<file path="src/rtl/uart_rx_word.sv">
// 8N1 UART receiver that packs up to eight bytes (LSB first) into a 64-bit word.
// Short words are committed after an inter-byte idle timeout with upper bytes zero.
//
// state    | meaning
// ---------+--------------------------------------------------------------
// st_idle  | line idle, waiting for a start edge; runs the idle timeout
// st_start | validating the start bit at mid-bit
// st_data  | sampling 8 data bits at mid-bit, LSB first
// st_stop  | sampling the stop bit; stores byte or flags a framing error
// st_break | framing error seen; wait for the line to return high
module uart_rx_word #(
  parameter int clk_per_bit  = 434,
  parameter int timeout_bits = 20
) (
  input  logic        clock,
  input  logic        reset,
  input  logic        rx_serial,
  output logic [63:0] rx_word,
  output logic        rx_valid,
  output logic [3:0]  rx_nbytes,
  output logic        rx_busy,
  output logic        frame_err
);

  localparam int cnt_w      = $clog2(clk_per_bit);
  localparam int idle_total = timeout_bits * clk_per_bit;
  localparam int idle_w     = $clog2(idle_total);

  localparam logic [cnt_w-1:0]  half_bit  = cnt_w'((clk_per_bit - 1) / 2);
  localparam logic [cnt_w-1:0]  full_bit  = cnt_w'(clk_per_bit - 1);
  localparam logic [cnt_w-1:0]  cnt_one   = cnt_w'(1);
  localparam logic [idle_w-1:0] idle_last = idle_w'(idle_total - 1);
  localparam logic [idle_w-1:0] idle_one  = idle_w'(1);

  localparam logic [2:0] st_idle  = 3'd0;
  localparam logic [2:0] st_start = 3'd1;
  localparam logic [2:0] st_data  = 3'd2;
  localparam logic [2:0] st_stop  = 3'd3;
  localparam logic [2:0] st_break = 3'd4;

  logic              sync_1;
  logic              rx_s;
  logic [2:0]        state;
  logic [cnt_w-1:0]  clk_count;
  logic [2:0]        bit_idx;
  logic [2:0]        byte_idx;
  logic [7:0]        shreg;
  logic [63:0]       acc;
  logic [idle_w-1:0] idle_cnt;
  logic              timeout_hit;

  assign timeout_hit = (state == st_idle) && (byte_idx != 3'd0) && (idle_cnt == idle_last);

  always_ff @(posedge clock) begin
    if (reset) begin
      sync_1 <= 1'b1;
      rx_s   <= 1'b1;
    end else begin
      sync_1 <= rx_serial;
      rx_s   <= sync_1;
    end
  end

  always_ff @(posedge clock) begin
    if (reset) begin
      state     <= st_idle;
      clk_count <= '0;
      bit_idx   <= 3'd0;
      byte_idx  <= 3'd0;
      shreg     <= 8'h00;
      acc       <= 64'h0;
      idle_cnt  <= '0;
      rx_word   <= 64'h0;
      rx_valid  <= 1'b0;
      rx_nbytes <= 4'd0;
      rx_busy   <= 1'b0;
      frame_err <= 1'b0;
    end else begin
      rx_valid  <= 1'b0;
      frame_err <= 1'b0;

      // Timeout commit is independent of start detection so both can fire together.
      if (timeout_hit) begin
        rx_word   <= acc;
        rx_nbytes <= {1'b0, byte_idx};
        rx_valid  <= 1'b1;
        acc       <= 64'h0;
        byte_idx  <= 3'd0;
        idle_cnt  <= '0;
      end else if ((state == st_idle) && (byte_idx != 3'd0)) begin
        idle_cnt <= idle_cnt + idle_one;
      end

      case (state)
        st_idle: begin
          if (!rx_s) begin
            clk_count <= '0;
            rx_busy   <= 1'b1;
            state     <= st_start;
          end
        end

        st_start: begin
          if (clk_count == half_bit) begin
            clk_count <= '0;
            if (!rx_s) begin
              bit_idx <= 3'd0;
              state   <= st_data;
            end else begin
              rx_busy <= 1'b0;
              state   <= st_idle;
            end
          end else begin
            clk_count <= clk_count + cnt_one;
          end
        end

        st_data: begin
          if (clk_count == full_bit) begin
            clk_count <= '0;
            shreg     <= {rx_s, shreg[7:1]};
            if (bit_idx == 3'd7) begin
              state <= st_stop;
            end else begin
              bit_idx <= bit_idx + 3'd1;
            end
          end else begin
            clk_count <= clk_count + cnt_one;
          end
        end

        st_stop: begin
          if (clk_count == full_bit) begin
            clk_count <= '0;
            rx_busy   <= 1'b0;
            idle_cnt  <= '0;
            if (rx_s) begin
              if (byte_idx == 3'd7) begin
                rx_word   <= {shreg, acc[55:0]};
                rx_nbytes <= 4'd8;
                rx_valid  <= 1'b1;
                acc       <= 64'h0;
                byte_idx  <= 3'd0;
              end else begin
                acc[{byte_idx, 3'b000} +: 8] <= shreg;
                byte_idx <= byte_idx + 3'd1;
              end
              // Leaving half a bit early lets a back-to-back start bit be caught.
              state <= st_idle;
            end else begin
              frame_err <= 1'b1;
              acc       <= 64'h0;
              byte_idx  <= 3'd0;
              state     <= st_break;
            end
          end else begin
            clk_count <= clk_count + cnt_one;
          end
        end

        st_break: begin
          if (rx_s) begin
            state <= st_idle;
          end
        end

        default: begin
          state <= st_idle;
        end
      endcase
    end
  end

endmodule

</file>
<file path="config.mk">
export PLATFORM = asap7
export DESIGN_NAME = uart_rx_word
export DESIGN_NICKNAME = d
export VERILOG_FILES = /design/src/rtl/uart_rx_word.sv
export SDC_FILE = /design/constraint.sdc
export NUM_CORES = 1
export LEC_CHECK = 0
export CORE_UTILIZATION = 50
export CORNER = TC
export DETAILED_ROUTE_END_ITERATION = 10
export DONT_BUFFER_PORTS = 1
export PLACE_DENSITY = 0.66
export SLEW_MARGIN = 20
export SYNTH_ARGS = -nofsm -noshare
export SYNTH_HDL_FRONTEND = slang
export SYNTH_SLANG_ARGS = --single-unit
export TNS_END_PERCENT = 20
</file>
<file path="constraint.sdc">
# times in ps, capacitances in fF
create_clock -name clock -period 720 [get_ports clock]
set_clock_uncertainty 5 [all_clocks]
set_input_delay 72 -clock clock [delete_from_list [all_inputs] [get_ports clock]]
set_output_delay 72 -clock clock [all_outputs]
set_load 3 [all_outputs]
</file>
==> results.yml, run 1 <==
global_route:
  grt_pass1_wl_mm: 3.29
  grtUsageTotal_pct: 8.33
  grt_max_degree: 60
  grt_overflow: 0
  grt_pass1_vias: 6487
critical_path:
  crit_fanout: 59
  criticalPathCategory: "register to register"
  r2r_start: "state[1]"
  critPathCaptureType: "register"
  startpoint_type: "register"
  worstSetupStartpoint: "state[1]"
  cp.arrival_ps: 569
  required_ps: 785
floorplan:
  die_x_um: 17.4
  die_h_um: 17.4
  die_area_sq_um: 302
  core_sq_um: 232
  design.portCount: 74
  initial_utilization_pct: 51.0
  num_rows: 56
timing:
  fmax_mhz: 1980
  tightest_slew_ps: 167
  min_period_ps: 504
  setup-tns-final_ps: 0
  fin_ws_ps: 216
  finalSetupViolCount: 0
  rsz0062_at_grt: "false"
  fin_crit_sh_pct: 70.0
  finalHoldViolCount: 0
  slew_headroom_pct: 47.7
  slew_violations: 0
clock_tree:
  clkSinkCount: 177
  path_clk_slew_ps: 20
  htreeDepth: 4
  tritoncts.num_buffers: 17
  cts_setup_buffers: 0
  cts_resized: 0
  max-clock-path-buffers: 2
  cts_root_buf: "BUFx4"
  cts_tree: "built"
  clkLatencyLatePin_ps: 86
final_layout:
  final_util_pct: 52.3
  antenna_cells: 0
  drive_gt1_share_pct: 30.4
  fin_nets: 882
  areaGrowthSynthToFinish_pct: 2.53
  design_area_sq_um: 121
outcome:
  status: "finished clean"
run:
  cap_violations: 0
synth:
  synth_top_area_share_pct: 43.6
  ys_types: 36
  yosys_most_used_dff: "DFFHQNx1"
  synth_area_leaders: "DFFHQNx1 44%, OA211x2 6.8%, INVx1 5.5%"
  synthCells: 930
  yosysMostFrequentCell: "DFFHQNx1"
  synth_largest_area_cell: "DFFHQNx1"
  yosysSeqAreaShare_pct: 43.6
  syn_area_sq_um: 118
  syn-num-nets: 933
  ys_ff_latch: 177
  async_reset_ff_share_pct: 0
  yosys_warnings: 1
  synth_common_cells: "177 x DFFHQNx1, 150 x INVx1, 69 x OA211x2"
  syn-mean-instance-area_sq_um: 0.127
drt:
  vias: 7269
  drc: 0
  drt-total-wl_mm: 2.10
  dr.pass1.iters: 4
  routedLengthm2_um: 903
  wl_m3_mm: 1.00
  wl_per_cell_um: 2.09
  wl_m4_um: 146
  drt_iter0_drc: 226
  ant_nets: 0
  via_per_inst: 7.24
pwr:
  netSwitchingPower_uw: 132
  power_frac_seq_pct: 49.9
  cellInternalPower_uw: 461
  total_power_uw: 592
  power_density_nw_per_um2: 4880
  combPwrFrac_pct: 3.1
  clkPwrFrac_pct: 47.0
  cellLeakagePower_nw: 120
  ir_drop_v: 0.00165
  sw_frac_of_total_pct: 22.2
placed_design:
  place_area_sq_um: 115
  gp_congestion: 0.534
  place_ws_ps: 233
  place_hpwl_mm: 1.39
  place.port_buffers: 0
worst_hold_path:
  hp-class: "input port to register"
  min_from: "rx_serial"
## registers in the layout (all words and copies together), names as in the netlist
register   flops
rx_nbytes      4
acc           64
rx_s           1
clk_count      9
byte_idx       3
state          3
bit_idx        3
idle_cnt      14
rx_busy        1
sync_1         1
rx_valid       1
rx_word       64
frame_err      1
shreg          8
## cells in the final DEF, fill, tap and decap left out, drive strengths merged, types with 29 or more instances in the layout
| master | count |
|---|---|
| AND2 | 53 |
| AND3 | 52 |
| AO21 | 58 |
| BUF | 31 |
| DFFHQN | 177 |
| INV | 158 |
| NAND2 | 29 |
| NOR2 | 58 |
| OA21 | 62 |
| OA211 | 69 |
| OR3 | 30 |
## logic make-up (layout without fill, tap and decap cells)
logic type | count (synthesis) | in the layout | share of synthesized area, %
AND/OR/NAND/NOR | 284 | 284 | 22.2
buffers and inverters | 228 | 190 | 11.7
XOR/XNOR | 9 | 9 | 1.22
flip-flops | 177 | 177 | 43.6
AO/OA/AOI/OAI | 232 | 232 | 21.3
## repair_timing
item / in CTS / in global routing
hold buffers: 2 / 1
endpoints found under the setup margin: 0 / 0
hold endpoints to repair: 16 / 1
## stage by stage
| stage | cells | hold WS [ps] |
|---|---|---|
| floorplan | 930 | 40.7 |
| global placement | 969 | 41.0 |
| detailed placement | 969 | 41.2 |
| CTS | 1003 | 0.407 |
| global route | 1004 | 14.9 |
| finish | 1004 | 18.7 |
## area by class of cell
type	count	area [sq um]
Timing Repair Buffer	7	0.569
Tap cell	112	3.27
Fill cell	1175	111
Sequential cell	177	51.6
Clock buffer	24	5.28
Multi-Input combinational cell	525	52.9
Clock inverter	8	1.09
Inverter	151	6.63
## routing by layer
| layer | GRT usage, % | vias up | part of all wire [%] |
|---|---|---|---|
| M1 | - | 2989 | - |
| M2 | 20.4 | 3890 | 43 |
| M3 | 16.2 | 326 | 48 |
| M4 | 2.37 | 64 | 7.0 |
| M5 | 1.62 | 0 | 2.3 |
| M6 | 0 | 0 | 0 |
| M7 | 0 | - | 0 |
## path summary, 6_finish.rpt
check | endpoint | slack [ps] | depth (start not counted)
worst min-delay path | sync_1 | 19 | 3
worst max register to register | rx_word[42] | 216 | 6
worst min register to register | rx_s | 41 | 1
worst max-delay path | rx_word[42] | 216 | 6
## power by group through the flow
stage / Combinational, mW / Sequential (mW) / Clock (mW)
finish: 0.0184 / 0.296 / 0.278
global route: 0.0194 / 0.295 / 0.289
CTS: 0.0184 / 0.296 / 0.280
detailed placement: 0.0175 / 0.306 / 0
global placement: 0.0175 / 0.306 / 0
floorplan: 0.0209 / 0.304 / 0
## worst max-delay path: stages (launching register included)
cell and delay (ps):
DFFHQNx1 90, NAND3x1 52, OR4x1 60, OR2x2 90, BUFx3 81, AO21x1 35, OA211x2 28
Power figures use the tool's default switching activity.
==> run 2: changes to the inputs <==
--- a/config.mk
+++ b/config.mk
@@ -5,11 +5,12 @@
 export SDC_FILE = /design/constraint.sdc
 export NUM_CORES = 1
 export LEC_CHECK = 0
+export ABC_AREA = 1
 export CORE_UTILIZATION = 50
 export CORNER = TC
 export DETAILED_ROUTE_END_ITERATION = 10
 export DONT_BUFFER_PORTS = 1
-export PLACE_DENSITY = 0.66
+export PLACE_DENSITY = 0.68
 export SLEW_MARGIN = 20
 export SYNTH_ARGS = -nofsm -noshare
 export SYNTH_HDL_FRONTEND = slang
==> constraint.sdc (replaced) <==
# times in ps, capacitances in fF
create_clock -name clock -period 410 [get_ports clock]
set_clock_uncertainty 5 [all_clocks]
set_input_delay 41 -clock clock [delete_from_list [all_inputs] [get_ports clock]]
set_output_delay 41 -clock clock [all_outputs]
set_load 3 [all_outputs]
==> run 2 against run 1 <==
Sequential share of layout area is 7.0 points lower. Core utilization is 0.72 points higher. Sequential cell count stayed put. First-iteration DRC count is 20% lower. Non-clock buffer count is 14 higher. Combinational power grew to 8.8 times the previous value. Critical path depth is 3 higher. Global-route usage is 0.12 points lower. Critical endpoint is now rx_word[48].
==> results.yml, run 2 <==
outcome:
  status: "finished clean"
synth:
  ys_ff_latch: 177
  async_reset_ff_share_pct: 0
  yosys_warnings: 1
  yosys_most_used_dff: "DFFHQNx1"
  yosysMostFrequentCell: "INVx1"
  syn_area_sq_um: 139
  synth_largest_area_cell: "DFFHQNx1"
  synth_top_area_share_pct: 37.1
  yosysSeqAreaShare_pct: 37.1
  synthCells: 1104
  syn-mean-instance-area_sq_um: 0.126
  syn-num-nets: 1107
  synth_area_leaders: "DFFHQNx1 37%, NOR2x1 8.7%, NAND3x1 8.1%"
  ys_types: 39
  synth_common_cells: "181 x INVx1, 177 x DFFHQNx1, 138 x NOR2x1"
drt:
  via_per_inst: 6.64
  wl_per_cell_um: 1.87
  ant_nets: 0
  dr.pass1.iters: 4
  vias: 8105
  drt_iter0_drc: 180
  drc: 0
  drt-total-wl_mm: 2.28
clock_tree:
  cts_tree: "built"
  tritoncts.num_buffers: 17
  cts_root_buf: "BUFx4"
  htreeDepth: 4
  max-clock-path-buffers: 2
  path_clk_slew_ps: 18
  clkSinkCount: 177
  clkLatencyLatePin_ps: 91
timing:
  rsz0062_at_grt: "false"
  setup-tns-final_ps: 0
  fin_crit_sh_pct: 88.9
  finalHoldViolCount: 0
  slew_violations: 0
  finalSetupViolCount: 0
  fmax_mhz: 2740
  min_period_ps: 364
  slew_headroom_pct: 57.7
  tightest_slew_ps: 135
  hold_slack_ps: 3.66
floorplan:
  core_sq_um: 274
  die_h_um: 18.7
  design.portCount: 74
  initial_utilization_pct: 50.7
  num_rows: 61
  die_area_sq_um: 349
  die_x_um: 18.7
final_layout:
  areaGrowthSynthToFinish_pct: 4.57
  reg_top3: "acc (64), rx_word (64), idle_cnt (14)"
  multi_input_area_sq_um: 73.0
  drive_gt1_share_pct: 19.4
  fillers: 1409
  design_area_sq_um: 145
  final_common_cell: "INVx1"
  final_cell_mix: "179 x INVx1, 177 x DFFHQNx1, 138 x NOR2x1, 99 x NAND2x1, 88 x OAI21x1"
  antenna_cells: 0
  final_util_pct: 53.1
  register_area_sq_um: 51.6
  fin_nets: 1088
global_route:
  grt_pass1_vias: 7659
  grt_overflow: 0
  grt_pass1_wl_mm: 3.72
  grtUsageTotal_pct: 8.21
  grt_max_degree: 44
worst_hold_path:
  hp-class: "input port to register"
  min_from: "rx_serial"
placed_design:
  gp_congestion: 0.548
  place.port_buffers: 0
  place_area_sq_um: 139
  place_hpwl_mm: 1.59
run:
  cap_violations: 0
critical_path:
  critPathCaptureType: "register"
  r2r_start: "byte_idx[0]"
  crit_fanout: 43
  criticalPathCategory: "register to register"
  rrSetupSlack_ps: 46
  required_ps: 482
  cp.arrival_ps: 437
  startpoint_type: "register"
  worstSetupStartpoint: "byte_idx[0]"
pwr:
  power_density_nw_per_um2: 8040
  ir_drop_v: 0.00323
  cellLeakagePower_nw: 131
  total_power_mw: 1.17
## run 2: cell types whose count changed in the layout (fill, tap and decap cells not counted), sizes merged, moves of 18 or more
cell   change
AND2      +32
AO21      -49
AOI21     +60
INV       +46
NAND2     +75
NAND3     +70
NOR2      +93
OA21      -45
OA211     -61
OAI21     +77
OR3       -27
OR5       -18
## run 2: area by class of cell
cell class | instances | area share [%]
timing repair buffer | 21 | 1.51
sequential | 177 | 35.5
multi-input combinational | 673 | 50.2
tap | 122 | 2.45
clock buffer | 22 | 3.34
inverter | 195 | 6.13
clock inverter | 10 | 0.823
## run 2: power by group
part / switching [mW] / internal, mW / leakage (nW)
sequential: 0.0110 / 0.524 / 38.7
combinational: 0.107 / 0.0553 / 83.5
clock: 0.209 / 0.264 / 8.60
## run 2: per-stage QoR
step           instances  setup WS (ps)
2_1_floorplan       1104           95.2
3_3_place_gp        1182           66.2
3_5_place_dp        1182           58.0
4_1_cts             1220           57.7
5_1_grt             1220           33.2
6_report            1220           45.5
## run 2: layer usage
metal | vias up | wire (um) | GRT usage (%)
M1 | 3376 | - | -
M2 | 4426 | 971 | 19.3
M3 | 240 | 1120 | 16.7
M4 | 63 | 123 | 1.87
M5 | 0 | 61 | 2.10
M6 | 0 | 0 | 0
M7 | - | 0 | 0
## run 2: path summary, 6_finish.rpt
| check | cells after the start | to |
|---|---|---|
| setup reg to reg | 9 | rx_word[48] |
| hold reg to reg | 1 | rx_s |
| setup / recovery | 9 | rx_word[48] |
| hold / removal | 4 | sync_1 |
## run 2: repair_timing
action	CTS	global route
hold buffers	6	0
setup buffers	0	0
endpoints found under the hold margin	63	0
## run 2: cells by family after synthesis
| family | after synthesis | share of synthesized area [%] |
|---|---|---|
| flip-flops | 177 | 37.1 |
| XOR/XNOR | 4 | 0.462 |
| buffers and inverters | 254 | 10.3 |
| AND/OR/NAND/NOR | 468 | 35.4 |
| AO/OA/AOI/OAI | 201 | 16.7 |
## run 2: worst max-delay path, cell delays in order (launching register included)
cell and delay [ps]:
DFFHQNx1 82, NAND3x1 29, INVx2 17, NOR2x2 20
NAND2x2 21, NOR2x2 23, AOI21x1 46, BUFx6f 48
AND2x2 34, NOR2x1 11
==> run 3: changes to the inputs <==
--- a/config.mk
+++ b/config.mk
@@ -6,11 +6,13 @@
 export NUM_CORES = 1
 export LEC_CHECK = 0
 export ABC_AREA = 1
+export CORE_MARGIN = 0.5
 export CORE_UTILIZATION = 50
 export CORNER = TC
 export DETAILED_ROUTE_END_ITERATION = 10
 export DONT_BUFFER_PORTS = 1
 export PLACE_DENSITY = 0.68
+export RECOVER_POWER = 50
 export SLEW_MARGIN = 20
 export SYNTH_ARGS = -nofsm -noshare
 export SYNTH_HDL_FRONTEND = slang
==> run 3 against run 2 <==
Register-to-register slack worse by 14 ps. Highest routed layer unchanged. Critical path depth decreased by 1. Power down 1.6%. Die area fell by 10%. Sequential power about the same. Sequential share of layout area is 0.10 points higher. Core utilization hardly changed. Cell count rose by 0.25%. Critical path type unchanged. Clock power is 3% lower. Wire length decreased by 2.9%. Worst setup slack worse by 14 ps.
==> results.yml, run 3 (same netlist as run 2, synthesis figures left out) <==
final_layout:
  drive_gt1_share_pct: 19.1
  reg_top3: "acc (64), rx_word (64), idle_cnt (14)"
  final_common_cell: "INVx1"
  fin_nets: 1091
  antenna_cells: 0
  multi_input_area_sq_um: 72.8
  areaGrowthSynthToFinish_pct: 4.27
  design_area_sq_um: 145
  register_area_sq_um: 51.6
  final_util_pct: 53.1
  fillers: 1451
  final_cell_mix: "181 x INVx1, 177 x DFFHQNx1, 141 x NOR2x1, 100 x NAND2x1, 88 x OAI21x1"
global_route:
  grt_overflow: 0
  grt_pass1_vias: 7561
  grt_max_degree: 44
  grt_pass1_wl_mm: 3.69
  grtUsageTotal_pct: 8.99
timing:
  tightest_slew_ps: 288
  fin_crit_sh_pct: 92.2
  fin_ws_ps: 31.9
  setup-tns-final_ps: 0
  slew_headroom_pct: 9.92
  finalSetupViolCount: 0
  min_period_ps: 378
  finalHoldViolCount: 0
  fmax_mhz: 2640
  rsz0062_at_grt: "false"
  slew_violations: 0
worst_hold_path:
  hp-class: "input port to register"
critical_path:
  worstSetupStartpoint: "state[0]"
  criticalPathCategory: "register to register"
  crit_fanout: 41
  crit_end: "rx_word[35]"
  ff2ff_path_depth: 8
  r2r_start: "state[0]"
  cp.arrival_ps: 445
  startpoint_type: "register"
  timing.rr.end: "rx_word[35]"
  required_ps: 477
  critPathCaptureType: "register"
  rrSetupSlack_ps: 32
drt:
  wl_per_cell_um: 1.81
  drc: 0
  via_per_inst: 6.56
  drt-total-wl_mm: 2.21
  ant_nets: 0
  drt_iter0_drc: 123
  dr.pass1.iters: 4
  vias: 8025
clock_tree:
  max-clock-path-buffers: 2
  clkLatencyLatePin_ps: 90
  tritoncts.num_buffers: 17
  path_clk_slew_ps: 20
  cts_tree: "built"
  clkSinkCount: 177
  htreeDepth: 4
  cts_root_buf: "BUFx4"
floorplan:
  core_sq_um: 273
  die_h_um: 17.7
  die_x_um: 17.7
  num_rows: 61
  die_area_sq_um: 312
  initial_utilization_pct: 50.9
  design.portCount: 74
pwr:
  cellLeakagePower_nw: 130
  total_power_mw: 1.15
  ir_drop_v: 0.00476
  power_density_nw_per_um2: 7930
outcome:
  status: "finished clean"
run:
  cap_violations: 0
placed_design:
  place_area_sq_um: 139
  gp_congestion: 0.535
  place_hpwl_mm: 1.57
  place_ws_ps: 55.0
  place.port_buffers: 0
[run 3: worst min path at each step]
stage | startpoint | to | slack (ps) | cells past startpoint
after floorplan | sync_1 | rx_s | 41 | 1
after global placement | reset | acc[55] | 38 | 1
after detailed placement | reset | acc[52] | 39 | 1
after CTS | reset | acc[35] | 1 | 3
after global routing | rx_serial | sync_1 | 16 | 5
final | rx_serial | sync_1 | 20 | 5
[run 3: critical path, cell delays in order (launching register included)]
cell and delay [ps]:
DFFHQNx1 75, INVx1 33, NAND2x2 13, NOR2x1 39
AND3x1 45, AOI21x1 41, BUFx10 50, AND2x2 34
NOR2x1 11
[run 3: power by group]
group | switching, mW | internal, mW
Combinational | 0.104 | 0.0538
Clock | 0.212 | 0.246
Sequential | 0.0107 | 0.524
[run 3: cell type report]
type,count,area share (%)
inverter,195,6.10
clock buffer,22,3.14
timing repair buffer,24,1.60
sequential,177,35.6
tap,122,2.45
multi-input combinational,673,50.2
clock inverter,10,0.875
[run 3: repair_timing]
action | 4_1_cts | 5_1_grt
setup buffers | 0 | 0
hold buffers | 6 | 1
endpoints found under the hold margin | 67 | 1
[run 3: per-stage QoR]
step,hold WS [ps],instances
2_1_floorplan,40.7,1104
3_3_place_gp,38.2,1184
4_1_cts,1.19,1222
6_report,20.3,1223
5_1_grt,15.7,1223
3_5_place_dp,38.8,1184
[run 3: routing by layer]
metal  vias to the layer above  global-route usage (%)  wire length (um)
M1                        3381                       -                 -
M2                        4307                    22.0               967
M3                         271                    17.5              1080
M4                          66                    2.31               118
M5                           0                    2.22                49
M6                           0                       0                 0
M7                           -                       0                 0
